<file path="src/rtl/booth_pkg.sv">
// Shared Booth types: FSM state encodings and product/accumulator width helpers.
// Used by the multiplier and by the product accumulator.
package booth_pkg;

  typedef enum logic [1:0] {
    ST_IDLE  = 2'd0,
    ST_ACCUM = 2'd1,
    ST_HOLD  = 2'd2
  } acc_state_t;

  // Product width for operands of 2**n bits.
  function automatic int pw_width(input int n);
    return 1 << (n + 1);
  endfunction

  // Accumulator width: product width plus guard bits.
  function automatic int aw_width(input int n, input int guard);
    return (1 << (n + 1)) + guard;
  endfunction

endpackage

</file>
<file path="src/rtl/booth_sat_adder.sv">
// Sign-extends a product, adds it to the accumulator and flags signed overflow.
// Combinational. Clamps on overflow when ACC_SATURATE_EN is defined, otherwise wraps.
module booth_sat_adder #(
  parameter int PW = 8,
  parameter int AW = 12
) (
  input  logic [AW-1:0] acc_in,
  input  logic [PW-1:0] product,
  output logic [AW-1:0] sum,
  output logic          ovf
);

  logic [AW-1:0] ext;
  logic [AW-1:0] raw;

  // AW > PW always holds because there is at least one guard bit.
  assign ext = {{(AW-PW){product[PW-1]}}, product};
  assign raw = acc_in + ext;

  // Same-sign operands producing an opposite-sign result.
  assign ovf = (acc_in[AW-1] == ext[AW-1]) && (raw[AW-1] != acc_in[AW-1]);

`ifdef ACC_SATURATE_EN
  always_comb begin
    sum = raw;
    if (ovf) begin
      sum = acc_in[AW-1] ? {1'b1, {(AW-1){1'b0}}} : {1'b0, {(AW-1){1'b1}}};
    end
  end
`else
  assign sum = raw;
`endif

endmodule

</file>
<file path="src/rtl/booth_product_accumulator.sv">
// Sums pCnt Booth products per frame; result appears the cycle after the final Valid.
// Holds the frame until Out_Valid && Out_Ready; Valids seen while holding set Drop. ACC_SATURATE_EN selects clamping.
module booth_product_accumulator
  import booth_pkg::*;
#(
  parameter int pN     = 2,
  parameter int pCnt   = 4,
  parameter int pGuard = 4
) (
  input  logic                             Clk,
  input  logic                             Rst_n,
  input  logic                             Clr,
  input  logic                             Valid,
  input  logic [pw_width(pN)-1:0]          Product,
  output logic                             Out_Valid,
  input  logic                             Out_Ready,
  output logic [aw_width(pN, pGuard)-1:0]  Sum,
  output logic                             Ovf,
  output logic                             Drop
);

  localparam int PW = pw_width(pN);
  localparam int AW = aw_width(pN, pGuard);
  localparam logic [7:0] CNT_LAST = 8'(pCnt);

  acc_state_t state, state_nxt;
  logic [AW-1:0] acc, acc_nxt;
  logic [7:0]    cnt, cnt_nxt;
  logic          ovf_q, ovf_nxt;
  logic          drop_q, drop_nxt;

  logic          handshake;
  logic [AW-1:0] add_in;
  logic [AW-1:0] add_sum;
  logic          add_ovf;
  logic [7:0]    cnt_inc;

  assign handshake = (state == ST_HOLD) && Out_Ready;
  // A product arriving with the handshake starts a new frame from zero.
  assign add_in    = handshake ? '0 : acc;
  assign cnt_inc   = handshake ? 8'd1 : cnt + 8'd1;

  booth_sat_adder #(
    .PW (PW),
    .AW (AW)
  ) u_adder (
    .acc_in  (add_in),
    .product (Product),
    .sum     (add_sum),
    .ovf     (add_ovf)
  );

  always_comb begin
    state_nxt = state;
    acc_nxt   = acc;
    cnt_nxt   = cnt;
    ovf_nxt   = ovf_q;
    drop_nxt  = drop_q;
    if (Clr) begin
      state_nxt = ST_IDLE;
      acc_nxt   = '0;
      cnt_nxt   = '0;
      ovf_nxt   = 1'b0;
      drop_nxt  = 1'b0;
    end else begin
      case (state)
        ST_IDLE, ST_ACCUM: begin
          if (Valid) begin
            acc_nxt   = add_sum;
            cnt_nxt   = cnt_inc;
            ovf_nxt   = ovf_q | add_ovf;
            state_nxt = (cnt_inc == CNT_LAST) ? ST_HOLD : ST_ACCUM;
          end
        end
        ST_HOLD: begin
          if (handshake) begin
            if (Valid) begin
              acc_nxt   = add_sum;
              cnt_nxt   = cnt_inc;
              ovf_nxt   = add_ovf;
              state_nxt = (cnt_inc == CNT_LAST) ? ST_HOLD : ST_ACCUM;
            end else begin
              acc_nxt   = '0;
              cnt_nxt   = '0;
              ovf_nxt   = 1'b0;
              state_nxt = ST_IDLE;
            end
          end else if (Valid) begin
            drop_nxt = 1'b1;
          end
        end
        default: begin
          state_nxt = ST_IDLE;
          acc_nxt   = '0;
          cnt_nxt   = '0;
          ovf_nxt   = 1'b0;
        end
      endcase
    end
  end

  always_ff @(posedge Clk or negedge Rst_n) begin
    if (!Rst_n) begin
      state  <= ST_IDLE;
      acc    <= '0;
      cnt    <= '0;
      ovf_q  <= 1'b0;
      drop_q <= 1'b0;
    end else begin
      state  <= state_nxt;
      acc    <= acc_nxt;
      cnt    <= cnt_nxt;
      ovf_q  <= ovf_nxt;
      drop_q <= drop_nxt;
    end
  end

  // Out_Valid decodes registered state only, never Out_Ready.
  assign Out_Valid = (state == ST_HOLD);
  assign Sum       = acc;
  assign Ovf       = ovf_q;
  assign Drop      = drop_q;

endmodule
</file>
<file path="config.mk">
export PLATFORM = asap7
export DESIGN_NAME = booth_product_accumulator
export DESIGN_NICKNAME = d
export VERILOG_FILES = /design/src/rtl/booth_pkg.sv /design/src/rtl/booth_sat_adder.sv /design/src/rtl/booth_product_accumulator.sv
export SDC_FILE = /design/constraint.sdc
export NUM_CORES = 1
export LEC_CHECK = 0
export BUFFER_PORTS_ARGS = -buffer_cell BUFx2_ASAP7_75t_R
export CAP_MARGIN = 20
export CELL_PAD_IN_SITES_DETAIL_PLACEMENT = 1
export CELL_PAD_IN_SITES_GLOBAL_PLACEMENT = 1
export CORE_ASPECT_RATIO = 1.75
export CORE_MARGIN = 2.5
export CORE_UTILIZATION = 30
export CORNER = WC
export DETAILED_ROUTE_END_ITERATION = 7
export PLACE_DENSITY = 0.58
export SLEW_MARGIN = 20
export SYNTH_ARGS = -nofsm -noshare
export SYNTH_HDL_FRONTEND = slang
export SYNTH_SLANG_ARGS = --single-unit
</file>
<file path="constraint.sdc">
# times in ps, capacitances in fF
create_clock -name Clk -period 583 [get_ports Clk]
set_input_delay 0 -clock Clk [delete_from_list [all_inputs] [get_ports Clk]]
set_output_delay 0 -clock Clk [all_outputs]
set_load 2 [all_outputs]
</file>
<file path="asap7_excerpts/config.mk">
# From asap7/config.mk (excerpt)
# The design's config.mk overrides what is set with ?=.
export DONT_USE_CELLS          = *x1p*_ASAP7* *xp*_ASAP7*
export DONT_USE_CELLS          += SDF* ICG*
export PLACE_DENSITY ?= 0.60
export MIN_ROUTING_LAYER       ?= M2
export MIN_CLK_ROUTING_LAYER   ?= M4
export MAX_ROUTING_LAYER       ?= M7
</file>
<file path="asap7_excerpts/tech.lef">
# From asap7/lef/asap7_tech_1x_201209.lef (excerpt)
LAYER M2
  TYPE ROUTING ;
  DIRECTION HORIZONTAL ;
  WIDTH 0.018 ;
  PITCH 0.045 0.036 ;
END M2
LAYER M3
  TYPE ROUTING ;
  DIRECTION VERTICAL ;
  PITCH 0.036 ;
  WIDTH 0.018 ;
END M3
LAYER M4
  TYPE ROUTING ;
  DIRECTION HORIZONTAL ;
  PITCH 0.048 ;
  WIDTH 0.024 ;
END M4
LAYER M5
  TYPE ROUTING ;
  DIRECTION VERTICAL ;
  PITCH 0.048 ;
  WIDTH 0.024 ;
END M5
LAYER M6
  TYPE ROUTING ;
  DIRECTION HORIZONTAL ;
  PITCH 0.064 ;
  WIDTH 0.032 ;
END M6
LAYER M7
  TYPE ROUTING ;
  DIRECTION VERTICAL ;
  PITCH 0.064 ;
  WIDTH 0.032 ;
  TYPE ROUTING ;
  DIRECTION VERTICAL ;
END M7
# From asap7/lef/asap7sc7p5t_28_R_1x_220121a.lef (excerpt)
SITE asap7sc7p5t
  CLASS CORE ;
  SIZE 0.054 BY 0.270 ;
END asap7sc7p5t
</file>
<file path="asap7_excerpts/setRC.tcl">
# From asap7/setRC.tcl (excerpt)
# kohm/um and fF/um, for estimates until the routed wires are extracted.
set_layer_rc -layer M2 -resistance 4.62311E-02 -capacitance 1.84542E-01
set_layer_rc -layer M3 -resistance 3.63251E-02 -capacitance 1.53955E-01
set_layer_rc -layer M4 -resistance 2.03083E-02 -capacitance 1.89434E-01
set_layer_rc -layer M5 -resistance 1.93005E-02 -capacitance 1.71593E-01
set_layer_rc -layer M6 -resistance 1.18619E-02 -capacitance 1.76146E-01
set_layer_rc -layer M7 -resistance 1.25311E-02 -capacitance 1.47030E-01
set_wire_rc -signal -resistance 3.23151E-02 -capacitance 1.73323E-01
set_wire_rc -clock -resistance 5.13971E-02 -capacitance 1.44549E-01
</file>
<file path="asap7_excerpts/cells.lib">
/* Excerpt of the cell library that the flow read, with its values unchanged. Cells: for some kinds
   of gate, the type with the most instances after synthesis of the first run. Some cells of the
   worst setup path after layout of the first run are included. Delay tables are given for some arcs
   of that path, cut to the rows and columns near its slews and loads. Units and nominal conditions,
   the same in each file, are given once. Everything else is left out. */
/* asap7/lib/NLDM/asap7sc7p5t_AO_RVT_SS_nldm_211120.lib.gz */
library (asap7sc7p5t_AO_RVT_SS_nldm_211120) {
  delay_model : table_lookup;
  capacitive_load_unit (1,ff);
  leakage_power_unit : "1pW";
  time_unit : "1ps";
  voltage_unit : "1V";
  nom_temperature : 100;
  nom_voltage : 0.63;
  operating_conditions (PVT_0P63V_100C) {
    process : 1;
    temperature : 100;
    voltage : 0.63;
  }
  lu_table_template (delay_template_7x7_x1) {
    variable_1 : input_net_transition;
    variable_2 : total_output_net_capacitance;
  }
  cell (AO21x1_ASAP7_75t_R) {
    area : 0.08748;
    leakage_power () {
      value : 1595.57;
    }
    pin (Y) {
      direction : output;
      function : "(A1 * A2) + (B)";
    }
    pin (A1) {
      direction : input;
      capacitance : 0.514506;
    }
    pin (A2) {
      direction : input;
      capacitance : 0.528252;
    }
    pin (B) {
      direction : input;
      capacitance : 0.529141;
    }
  }
  cell (AOI21x1_ASAP7_75t_R) {
    area : 0.11664;
    pin (Y) {
      direction : output;
      function : "(!A1 * !B) + (!A2 * !B)";
      timing () {
        related_pin : "A1";
        timing_sense : negative_unate;
        timing_type : combinational;
        cell_fall (delay_template_7x7_x1) {
          index_1 ("20, 40, 80");
          index_2 ("1.44, 2.88, 5.76");
          values ( \
            "19.2885, 25.5205, 38.274", \
            "25.3524, 32.6028, 45.2972", \
            "33.7085, 43.4918, 59.0219" \
          );
        }
      }
    }
    pin (A1) {
      direction : input;
      capacitance : 1.02945;
    }
    pin (A2) {
      direction : input;
      capacitance : 0.885352;
    }
    pin (B) {
      direction : input;
      capacitance : 1.06635;
    }
  }
}
/* asap7/lib/NLDM/asap7sc7p5t_INVBUF_RVT_SS_nldm_220122.lib.gz */
library (asap7sc7p5t_INVBUF_RVT_SS_nldm_211120) {
  lu_table_template (delay_template_7x7_x1) {
    variable_1 : input_net_transition;
    variable_2 : total_output_net_capacitance;
  }
  cell (INVx1_ASAP7_75t_R) {
    area : 0.04374;
    leakage_power () {
      value : 707.158;
    }
    pin (Y) {
      direction : output;
      function : "!A";
    }
    pin (A) {
      direction : input;
      capacitance : 0.578766;
    }
  }
  cell (INVx8_ASAP7_75t_R) {
    area : 0.1458;
    pin (Y) {
      direction : output;
      function : "!A";
      timing () {
        related_pin : "A";
        timing_sense : negative_unate;
        timing_type : combinational;
        cell_fall (delay_template_7x7_x1) {
          index_1 ("80, 160");
          index_2 ("5.76, 11.52");
          values ( \
            "23.4392, 31.5586", \
            "31.3993, 42.6772" \
          );
        }
      }
    }
    pin (A) {
      direction : input;
      capacitance : 4.27389;
    }
  }
}
/* asap7/lib/NLDM/asap7sc7p5t_OA_RVT_SS_nldm_211120.lib.gz */
library (asap7sc7p5t_OA_RVT_SS_nldm_211120) {
  lu_table_template (delay_template_7x7_x1) {
    variable_1 : input_net_transition;
    variable_2 : total_output_net_capacitance;
  }
  cell (OA21x2_ASAP7_75t_R) {
    area : 0.10206;
    leakage_power () {
      value : 2495.68;
    }
    pin (Y) {
      direction : output;
      function : "(A1 * B) + (A2 * B)";
      timing () {
        related_pin : "A1";
        timing_sense : positive_unate;
        timing_type : combinational;
        cell_rise (delay_template_7x7_x1) {
          index_1 ("20, 40");
          index_2 ("1.44, 2.88, 5.76");
          values ( \
            "35.1807, 40.9632, 51.1013", \
            "41.7221, 47.4843, 57.5448" \
          );
        }
      }
    }
    pin (A1) {
      direction : input;
      capacitance : 0.513005;
    }
    pin (A2) {
      direction : input;
      capacitance : 0.542924;
    }
    pin (B) {
      direction : input;
      capacitance : 0.531608;
    }
  }
}
/* asap7/lib/NLDM/asap7sc7p5t_SEQ_RVT_SS_nldm_220123.lib */
library (asap7sc7p5t_SEQ_RVT_SS_nldm_220123) {
  lu_table_template (delay_template_7x7) {
    variable_1 : input_net_transition;
    variable_2 : total_output_net_capacitance;
  }
  cell (DFFASRHQNx1_ASAP7_75t_R) {
    area : 0.37908;
    leakage_power () {
      value : 4004.39;
    }
    pin (QN) {
      direction : output;
      function : "IQN";
      timing () {
        related_pin : "CLK";
        timing_sense : non_unate;
        timing_type : rising_edge;
        cell_rise (delay_template_7x7) {
          index_1 ("40, 80");
          index_2 ("5.76, 11.52, 23.04");
          values ( \
            "131.846, 170.7, 245.036", \
            "142.748, 181.592, 255.913" \
          );
        }
      }
    }
    pin (CLK) {
      direction : input;
      capacitance : 0.433982;
    }
    pin (D) {
      direction : input;
      capacitance : 0.527811;
    }
    pin (RESETN) {
      direction : input;
      capacitance : 0.704025;
    }
    pin (SETN) {
      direction : input;
      capacitance : 1.02641;
    }
    ff (IQN,IQNN) {
      clear : "!SETN";
      clocked_on : "CLK";
      next_state : "!D";
      preset : "!RESETN";
    }
  }
}
/* asap7/lib/NLDM/asap7sc7p5t_SIMPLE_RVT_SS_nldm_211120.lib.gz */
library (asap7sc7p5t_SIMPLE_RVT_SS_nldm_211120) {
  lu_table_template (delay_template_7x7_x1) {
    variable_1 : input_net_transition;
    variable_2 : total_output_net_capacitance;
  }
  cell (AND3x1_ASAP7_75t_R) {
    area : 0.08748;
    leakage_power () {
      value : 1507.8;
    }
    pin (Y) {
      direction : output;
      function : "(A * B * C)";
    }
    pin (A) {
      direction : input;
      capacitance : 0.548668;
    }
    pin (B) {
      direction : input;
      capacitance : 0.511133;
    }
    pin (C) {
      direction : input;
      capacitance : 0.510343;
    }
  }
  cell (OR5x1_ASAP7_75t_R) {
    area : 0.11664;
    pin (Y) {
      direction : output;
      function : "(A) + (B) + (C) + (D) + (E)";
      timing () {
        related_pin : "E";
        timing_sense : positive_unate;
        timing_type : combinational;
        cell_fall (delay_template_7x7_x1) {
          index_1 ("20, 40, 80");
          index_2 ("1.44, 2.88");
          values ( \
            "80.7947, 91.9709", \
            "83.8743, 95.0801", \
            "89.0235, 100.183" \
          );
        }
      }
    }
    pin (A) {
      direction : input;
      capacitance : 0.483058;
    }
    pin (B) {
      direction : input;
      capacitance : 0.434739;
    }
    pin (C) {
      direction : input;
      capacitance : 0.433194;
    }
    pin (D) {
      direction : input;
      capacitance : 0.434474;
    }
    pin (E) {
      direction : input;
      capacitance : 0.47167;
    }
  }
}
</file>
-- Word level (Yosys, flattened, before mapping)
Cells that the tools add are included.
- bits in registers: 24
- bits of input ports: 13
- output and inout bits: 15
- logic and storage cells: 51
- add/subtract/negate cells: 2
- equal/unequal tests: 8
- mux-type cells: 27
- bitwise operators: 1
- reductions and logical operators: 8
- operator list (cell ; count):
    12-bit two-way mux ; 5
    8-bit two-way mux ; 5
    12-bit one-hot mux with 2 select lines ; 1
    8-bit one-hot mux with 2 select lines ; 1
    12-bit adder ; 1
    2-bit two-way mux ; 5
    8-bit by 1-bit adder with 8-bit output (second input constant) ; 1
    8-bit by 3-bit equality test with 1-bit output (second input constant) ; 1
    1-bit two-way mux ; 8
    2-bit one-hot mux with 2 select lines ; 1
    2-bit nonzero test ; 2
    3-bit by 2-bit inequality test with 1-bit output (second input constant) ; 1
    3-bit inequality test (second input constant) ; 1
    3-bit AND reduction ; 1
    2-bit by 1-bit equality test with 1-bit output (second input constant) ; 1
    2-bit equality test (second input constant) ; 1
    1-bit logical AND ; 2
    2-bit zero test ; 1
    2-bit inequality test (second input constant) ; 1
    1-bit one-hot mux with 2 select lines ; 1
    2-bit AND reduction ; 1
    2-bit OR reduction ; 1
    1-bit equality test ; 1
    1-bit inequality test ; 1
    1-bit OR ; 1

-- Longest topological paths before layout
Gate-level depths: netlist of the first run.
- word-level depth: 10
- mapped depth: 10
- mapped depth without buffers: 8

-- Hierarchy
Synthesis of the first run repeated with hierarchy kept, for this count alone.
- cell total of the unflattened synthesis: 209
- area, all modules: 27.775 µm²
- modules (own cells, without submodules) (module ; times used ; cells each ; area an instance (µm²) ; sequential area each (µm²)):
    booth_product_accumulator ; 1 ; 138 ; 19.391 ; 9.098
    booth_sat_adder ; 1 ; 71 ; 8.384 ; 0.000

-- Worst setup path before layout of the first run
OpenSTA, ideal clock, no wires.
- kind: register -> register
- start point: register state[0]
- end point: register acc[9] (netlist: Sum[9])
- setup time: 36.0 ps
- arrival time: 489.4 ps
- slack: 57.6 ps
- cell stages (with the launch flop): 9
- path buffers: 0
- clock period less this slack: 525.4 ps
- cell sequence: DFFASRHQNx1 AND2x4 AO21x2 XNOR2x1 AO32x1 AOI21x1 OR5x1 AND5x1 AO221x1
- cells in the longest elaborated chain, start to end: 8
- elaborated cells on any way between the ends: 15
- RTL lines (element ; line ; text):
    start, declared ; booth_product_accumulator.sv:26 ; acc_state_t state, state_nxt;
    start signal, assigned ; booth_product_accumulator.sv:110 ; state <= state_nxt;
    2-bit equality test ; booth_product_accumulator.sv:38, booth_product_accumulator.sv:66 ;
    1-bit logical AND ; booth_product_accumulator.sv:38 ; assign handshake = (state == ST_HOLD) && Out_Ready;
    12-bit two-way mux ; booth_product_accumulator.sv:40 ; assign add_in = handshake ? '0 : acc;
    12-bit adder ; booth_sat_adder.sv:18 ; assign raw = acc_in + ext;
    12-bit two-way mux ; booth_product_accumulator.sv:77 ; if (Valid) begin
    12-bit two-way mux ; booth_product_accumulator.sv:76 ; if (handshake) begin
    12-bit one-hot mux with 2 select lines ; booth_product_accumulator.sv:66 ; case (state)
    12-bit two-way mux ; booth_product_accumulator.sv:59 ; if (Clr) begin
    end signal, assigned ; booth_product_accumulator.sv:111 ; acc <= acc_nxt;
    end, declared ; booth_product_accumulator.sv:27 ; logic [AW-1:0] acc, acc_nxt;
Parallel ways exist; a longest one is shown, timed or not. The select of a mux whose other input is x is not followed.
A chain may end at the register's enable or synchronous reset.

-- Worst setup path after layout of the first run
- start point: register state[1]
- end point: register acc[9] (netlist: Sum[9])
Same word-level chain as after synthesis.

-- Cells and area after synthesis of the first run, for the excerpt's cell types
- instances and area (library cell ; count ; area of all instances (µm²)):
    AO21x1 ; 28 ; 2.449
    DFFASRHQNx1 ; 24 ; 9.098
    INVx1 ; 22 ; 0.962
    AND3x1 ; 13 ; 1.137
    OA21x2 ; 12 ; 1.225
    AOI21x1 ; 4 ; 0.467
    INVx8 ; 1 ; 0.146
    OR5x1 ; 1 ; 0.117
    types not in the excerpt (32) ; 120 ; 14.303
    all cells ; 225 ; 29.904

-- Slew, load and delay along the final worst setup path of the first run
With extracted wires. A load is pins plus wire; the timer also models wire resistance, so a delay can differ from the table's value at that load.
- kind: register -> register
- clock arrival at the launching flip-flop: 79.4 ps
- arc by arc (library cell ; pins ; edge in and out ; input wire delay (ps) ; input transition (ps) ; fanout ; load capacitance (fF) ; arc delay (ps)):
    DFFASRHQNx1 ; CLK -> QN ; rise -> rise ; 0.0 ; 42.8 ; 6 ; 7.67 ; 145.3
    INVx8 ; A -> Y ; rise -> fall ; 0.5 ; 130.9 ; 13 ; 9.03 ; 33.9
    NAND2x2 ; A -> Y ; fall -> rise ; 0.7 ; 40.9 ; 10 ; 7.27 ; 46.9
    AND4x2 ; A -> Y ; rise -> rise ; 0.9 ; 66.2 ; 4 ; 2.41 ; 69.5
    OA21x2 ; A1 -> Y ; rise -> rise ; 0.3 ; 34.0 ; 1 ; 1.55 ; 40.2
    AOI21x1 ; A1 -> Y ; rise -> fall ; 0.2 ; 20.5 ; 6 ; 5.00 ; 34.8
    OR5x1 ; E -> Y ; fall -> fall ; 0.4 ; 56.1 ; 2 ; 1.78 ; 88.5
    AND5x1 ; D -> Y ; fall -> fall ; 0.1 ; 38.8 ; 1 ; 0.51 ; 44.0
    AO221x1 ; C -> Y ; fall -> fall ; 0.0 ; 11.9 ; 1 ; 0.64 ; 45.5
- arrival time: 631.1 ps
- required time: 659.0 ps
- slack: 27.8 ps

==> results of run 1 <==
worst min-delay path by stage:
stage               start  endpoint  slack, ps  depth (start not counted)
2_1_floorplan       Rst_n      Drop        -28                          0
3_3_place_gp          Clr      Drop         37                          2
3_5_place_dp          Clr      Drop         37                          2
4_1_cts        Product[4]    Sum[4]          2                          4
5_1_grt        Product[4]    Sum[4]          5                          4
6_report       Product[4]    Sum[4]          5                          4
critical path, cell delays in order, from the launching register on:
cell and delay (ps):
DFFASRHQNx1 145, INVx8 34, NAND2x2 47, AND4x2 70, OA21x2 40, AOI21x1 35
OR5x1 89, AND5x1 44, AO221x1 46
per-layer routing:
layer | up-vias | track usage, % | wire length [um]
M7 | - | 0 | 0
M6 | 0 | 0 | 0
M5 | 0 | 1.22 | 25
M4 | 21 | 0.767 | 44
M3 | 97 | 9.79 | 439
M2 | 1288 | 8.00 | 275
M1 | 904 | - | -
stage by stage:
step | utilization, % | setup slack, ps | instances | power, mW | cell area [um2]
2_1_floorplan | - | 57.6 | 248 | 0.0714 | 30.9
3_3_place_gp | 35.9 | 40.3 | 366 | 0.0819 | 34.9
3_5_place_dp | 35.9 | 31.9 | 366 | 0.0818 | 34.9
4_1_cts | 37.5 | 28.5 | 384 | 0.108 | 36.5
5_1_grt | 37.5 | 9.19 | 384 | 0.111 | 36.5
6_report | 37.5 | 27.8 | 384 | 0.107 | 36.5
cell usage in the layout, fill, tap and decap left out, types with 7 or more instances in the layout:
cell / n
BUFx2: 45
AO21x1: 28
DFFASRHQNx1: 24
TIEHIx1: 24
INVx1: 22
AND3x1: 13
OA21x2: 12
AND2x2: 11
OR3x1: 9
OA211x2: 9
NAND2x1: 7
XNOR2x2: 7
OAI21x1: 7
cells by family after synthesis:
group	synth area share [%]
adder cells (fa/ha/maj)	1.32
AND/OR/NAND/NOR	18.9
AO/OA/AOI/OAI	32.4
flip-flops	30.4
other	0.146
XOR/XNOR	8.78
buffers and inverters	8.00
flip-flops by register name (all words and copies together), names as in the netlist:
register  count
state         2
Sum          12
cnt           8
Drop          1
Ovf           1
power by group:
part           internal [mW]  total [mW]  switching [mW]  leakage [nW]
Clock                 0.0118      0.0247          0.0129          8.25
Combinational         0.0245      0.0495          0.0248           324
Sequential            0.0288      0.0323         0.00344          47.0
Total                 0.0651       0.107          0.0411           380
final cells by class:
cell class	instances	area, um2
flip-flops and latches	24	9.10
inverters	26	1.28
clock buffers	4	0.481
repair buffers	46	3.37
tie cells	24	1.05
fillers	628	60.8
well taps	96	2.80
multi-input cells	164	18.4
timing repair:
item                                   in CTS  in global routing
endpoints found under the hold margin      33                  0
setup endpoints to repair                   0                  0
hold buffers                               14                  0
==> results.toml, run 1 <==
[run_status]
status = "finished clean"

[critical_path]
path_class = "register to register"
crit_required_ps = 659
crit_start = "state[1]"
timing.rr.end = "Sum[9]"
end_kind = "register"
r2r_setup_slack_ps = 28
r2r_start = "state[1]"
start_kind = "register"
cp_data_arrival_time_ps = 631
crit_fanout = 13
rr_worst_depth = 8
crit_end = "Sum[9]"

[flow_run]
max-cap-violations = 0

[logic_synthesis]
synth.avg_cell_area_um2 = 0.133
yosysTopAreaCell = "DFFASRHQNx1"
ys_ff_latch = 24
yosys_warnings = 1
ys.flop_type = "DFFASRHQNx1"
yosysSeqAreaShare_pct = 30.4
synth_top_area_share_pct = 30.4
post-synth-top-count-cell = "AO21x1"
syn_area_um2 = 29.9
synth_area_leaders = "DFFASRHQNx1 (30%), AO21x1 (8.2%), OA21x2 (4.1%)"
netlist_instances = 225
yosysUniqueCellTypes = 40
synth_commonest_cells = "AO21x1 (28), DFFASRHQNx1 (24), INVx1 (22)"
synthArstFlopShare_pct = 100

[floorplan]
die-area_um2 = 228
chipWidth_um = 12.5
core_um2 = 97.3
ios = 28
initial_utilization_pct = 30.7
die_h_um = 18.2
num_rows = 48

[detailed_routing]
drt-initial-drc-count = 90
via_count = 2310
drc = 0
wirelength_um = 785
final_antenna_net_count = 0
via_per_inst = 6.02
firstDrtPassIters = 4
wl_per_cell_um = 2.04

[cells_and_area]
n_antenna_cell = 0
syn2layout_area_growth_pct = 21.9
nNetsFinal = 302
drive_above_1_share_pct = 39.9

[cts]
ctsResizeCount = 0
cts_setup_buffers = 0
clk_pin_slew_ps = 43
cts_sinks = 24
cts-root-buf = "BUFx4"
cts_tree = "done"
clockBufferDepth = 2
numCtsBuffers = 3
clock_latency_ps = 80
ctsHtreeMaxLevel = 1

[global_route]
grt_pass1_wl_um = 1220
grt_pass1_vias = 2288
grt_overflow = 0
grt_max_degree = 25
grtUsageTotal_pct = 4.16

[timing]
hold_viol = 0
fin_skew_ps = 4.82
max_slew_margin_pct = 44.6
worst_pin_slew_ps = 177
period_needed_ps = 555
setup_tns_ps = 0
hold_ws_ps = 4.66
setup_viol = 0
drv_slew = 0
rsz0062_at_grt = "false"
timing.fmax_ghz = 1.80
post-route-period-util_pct = 95.2

[pwr]
power.static_leakage_nw = 380
peakVddDrop_mv = 0.778
powerDensity_nw_per_um2 = 2920

[worst_hold_path]
hp-class = "input pin to register"

[placed_design]
numPortBuffers = 27
place_congestion = 0.531
dpl.hpwl_um = 611
(Power assumes the default switching activity.)
==> run 2: changes to the inputs <==
- PLACE_DENSITY: 0.58 -> 0.6
- clock period: 583 -> 510 ps (I/O delays scaled with it)
==> run 2 against run 1 <==
Worst setup slack lost 20 ps; critical path type unchanged; via count grew 5.8%; combinational power grew 25%; design area grew 5.9%; register-to-register slack lost 20 ps; maximum frequency grew 11%; critical endpoint unchanged; clock skew grew 1.0 ps; flip-flop and latch count is the same; critical path depth is the same; non-clock buffer count grew 27; sequential power grew 14%; global-route usage grew 0.064 points.
==> results.toml, run 2 (synthesis gave the netlist of run 1 again) <==
[timing]
hold_viol = 0
drv_slew = 0
post-route-period-util_pct = 98.5
worst_pin_slew_ps = 179
timing.fmax_ghz = 1.99
setup_viol = 0
fin_ws_ps = 7.70
rsz0062_at_grt = "true"
fin_skew_ps = 5.85
hold_ws_ps = 5.66
max_slew_margin_pct = 44.1
period_needed_ps = 502
setup_tns_ps = 0

[cts]
numCtsBuffers = 3
cts_sinks = 24
clockBufferDepth = 2
clock_latency_ps = 81
cts-root-buf = "BUFx4"
clk_pin_slew_ps = 41
ctsHtreeMaxLevel = 1
cts_tree = "done"

[global_route]
grt_pass1_wl_um = 1240
grt_pass1_vias = 2438
grt_overflow = 0
grtUsageTotal_pct = 4.22
grt_max_degree = 25

[cells_and_area]
final_cell_mix = "BUFx2 (69), AO21x1 (28), DFFASRHQNx1 (24), TIEHIx1 (24), INVx1 (22)"
largest_reg_flops = 12
nNetsFinal = 329
layout_commonest_cell = "BUFx2"
syn2layout_area_growth_pct = 29.1
final_core_util_pct = 39.7
fin_area_um2 = 38.6
instances_no_fill = 411
drive_above_1_share_pct = 45.4
n_antenna_cell = 0

[detailed_routing]
final_antenna_net_count = 0
wl_m4_um = 37
wl_m3_um = 438
wl_m2_um = 289
wl_per_cell_um = 1.92
via_per_inst = 5.95
via_count = 2444
wirelength_um = 791
drt-initial-drc-count = 65
firstDrtPassIters = 2
drc = 0
top_layer_used = "M5"

[pwr]
powerDensity_nw_per_um2 = 3300
pwr-share-comb_pct = 48.8
switchingPower_uw = 48.2
power_frac_clock_pct = 22.4
internal_power_uw = 78.8
power_uw = 127
p_seq_share_pct = 28.8
power.static_leakage_nw = 423
p_sw_share_pct = 37.8
peakVddDrop_mv = 0.947

[critical_path]
crit_start = "state[0]"
start_kind = "register"
crit_family = "simple AND/OR/NAND/NOR gates"
cp_slowest_stage_delay_ps = 112
path_class = "register to register"
end_kind = "register"
crit_fanout = 7
cp_data_arrival_time_ps = 583
crit_required_ps = 590
slowest_stage = "DFFASRHQNx1"
r2r_start = "state[0]"
crit_chain = "AND2x4, NAND2x2, AND4x2, OA21x2, AOI21x1, OR5x1, AND5x1, AO221x1"
cp.buffers_inverters = 0

[floorplan]
num_rows = 48
die_h_um = 18.2
initial_utilization_pct = 30.7
ios = 28
chipWidth_um = 12.5
core_um2 = 97.3
die-area_um2 = 228

[placed_design]
dpl.hpwl_um = 612
numPortBuffers = 27
pre_cts_ws_ps = 0.0620
dp_cells = 390
place_congestion = 0.545
placedInstanceArea_um2 = 36.8

[flow_run]
max-cap-violations = 0

[worst_hold_path]
hp-class = "input pin to register"
min_from = "Product[4]"

[run_status]
status = "finished clean"
run 2: final timing paths:
path,to,slack [ps],cells past startpoint
min,Sum[4],6,4
max reg2reg,Sum[9],8,8
min reg2reg,cnt[7],106,1
min in group asynchronous,Sum[6],9,4
max,Sum[9],8,8
max in group asynchronous,state[1],452,4
run 2: power by group through the flow:
stage               sequential (mW)  clock (mW)  combinational, mW
global placement             0.0377           0             0.0601
detailed placement           0.0376           0             0.0603
finish                       0.0367      0.0285             0.0621
floorplan                    0.0371           0             0.0445
CTS                          0.0367      0.0289             0.0621
global route                 0.0371      0.0298             0.0658
run 2: layout make-up:
cell class / count / area, um2
clock buffer: 4 / 0.481
fill: 651 / 58.7
inverter: 26 / 1.28
multi-input combinational: 164 / 18.4
sequential: 24 / 9.10
tap: 96 / 2.80
tie: 24 / 1.05
timing repair buffer: 73 / 5.50
run 2: layer usage:
metal	vias to the layer above	track usage, %
M7	-	0
M1	957	-
M6	0	0
M4	22	0.920
M3	86	9.87
M2	1379	8.10
M5	0	1.22
run 2: worst register-to-register path, stage delays in order (launching register included):
cell and delay [ps]:
DFFASRHQNx1 112, AND2x4 48, NAND2x2 32, AND4x2 65, OA21x2 39, AOI21x1 30, OR5x1 88, AND5x1 45
AO221x1 45
run 2: repair_timing:
| action | CTS | global route |
|---|---|---|
| gates resized for setup | 0 | 2 |
| hold endpoints to repair | 30 | 0 |
| setup buffers | 2 | 2 |
| cloned | 0 | 0 |
| setup endpoints to repair | 4 | 5 |
| hold buffers | 13 | 0 |
| pin swaps | 1 | 3 |
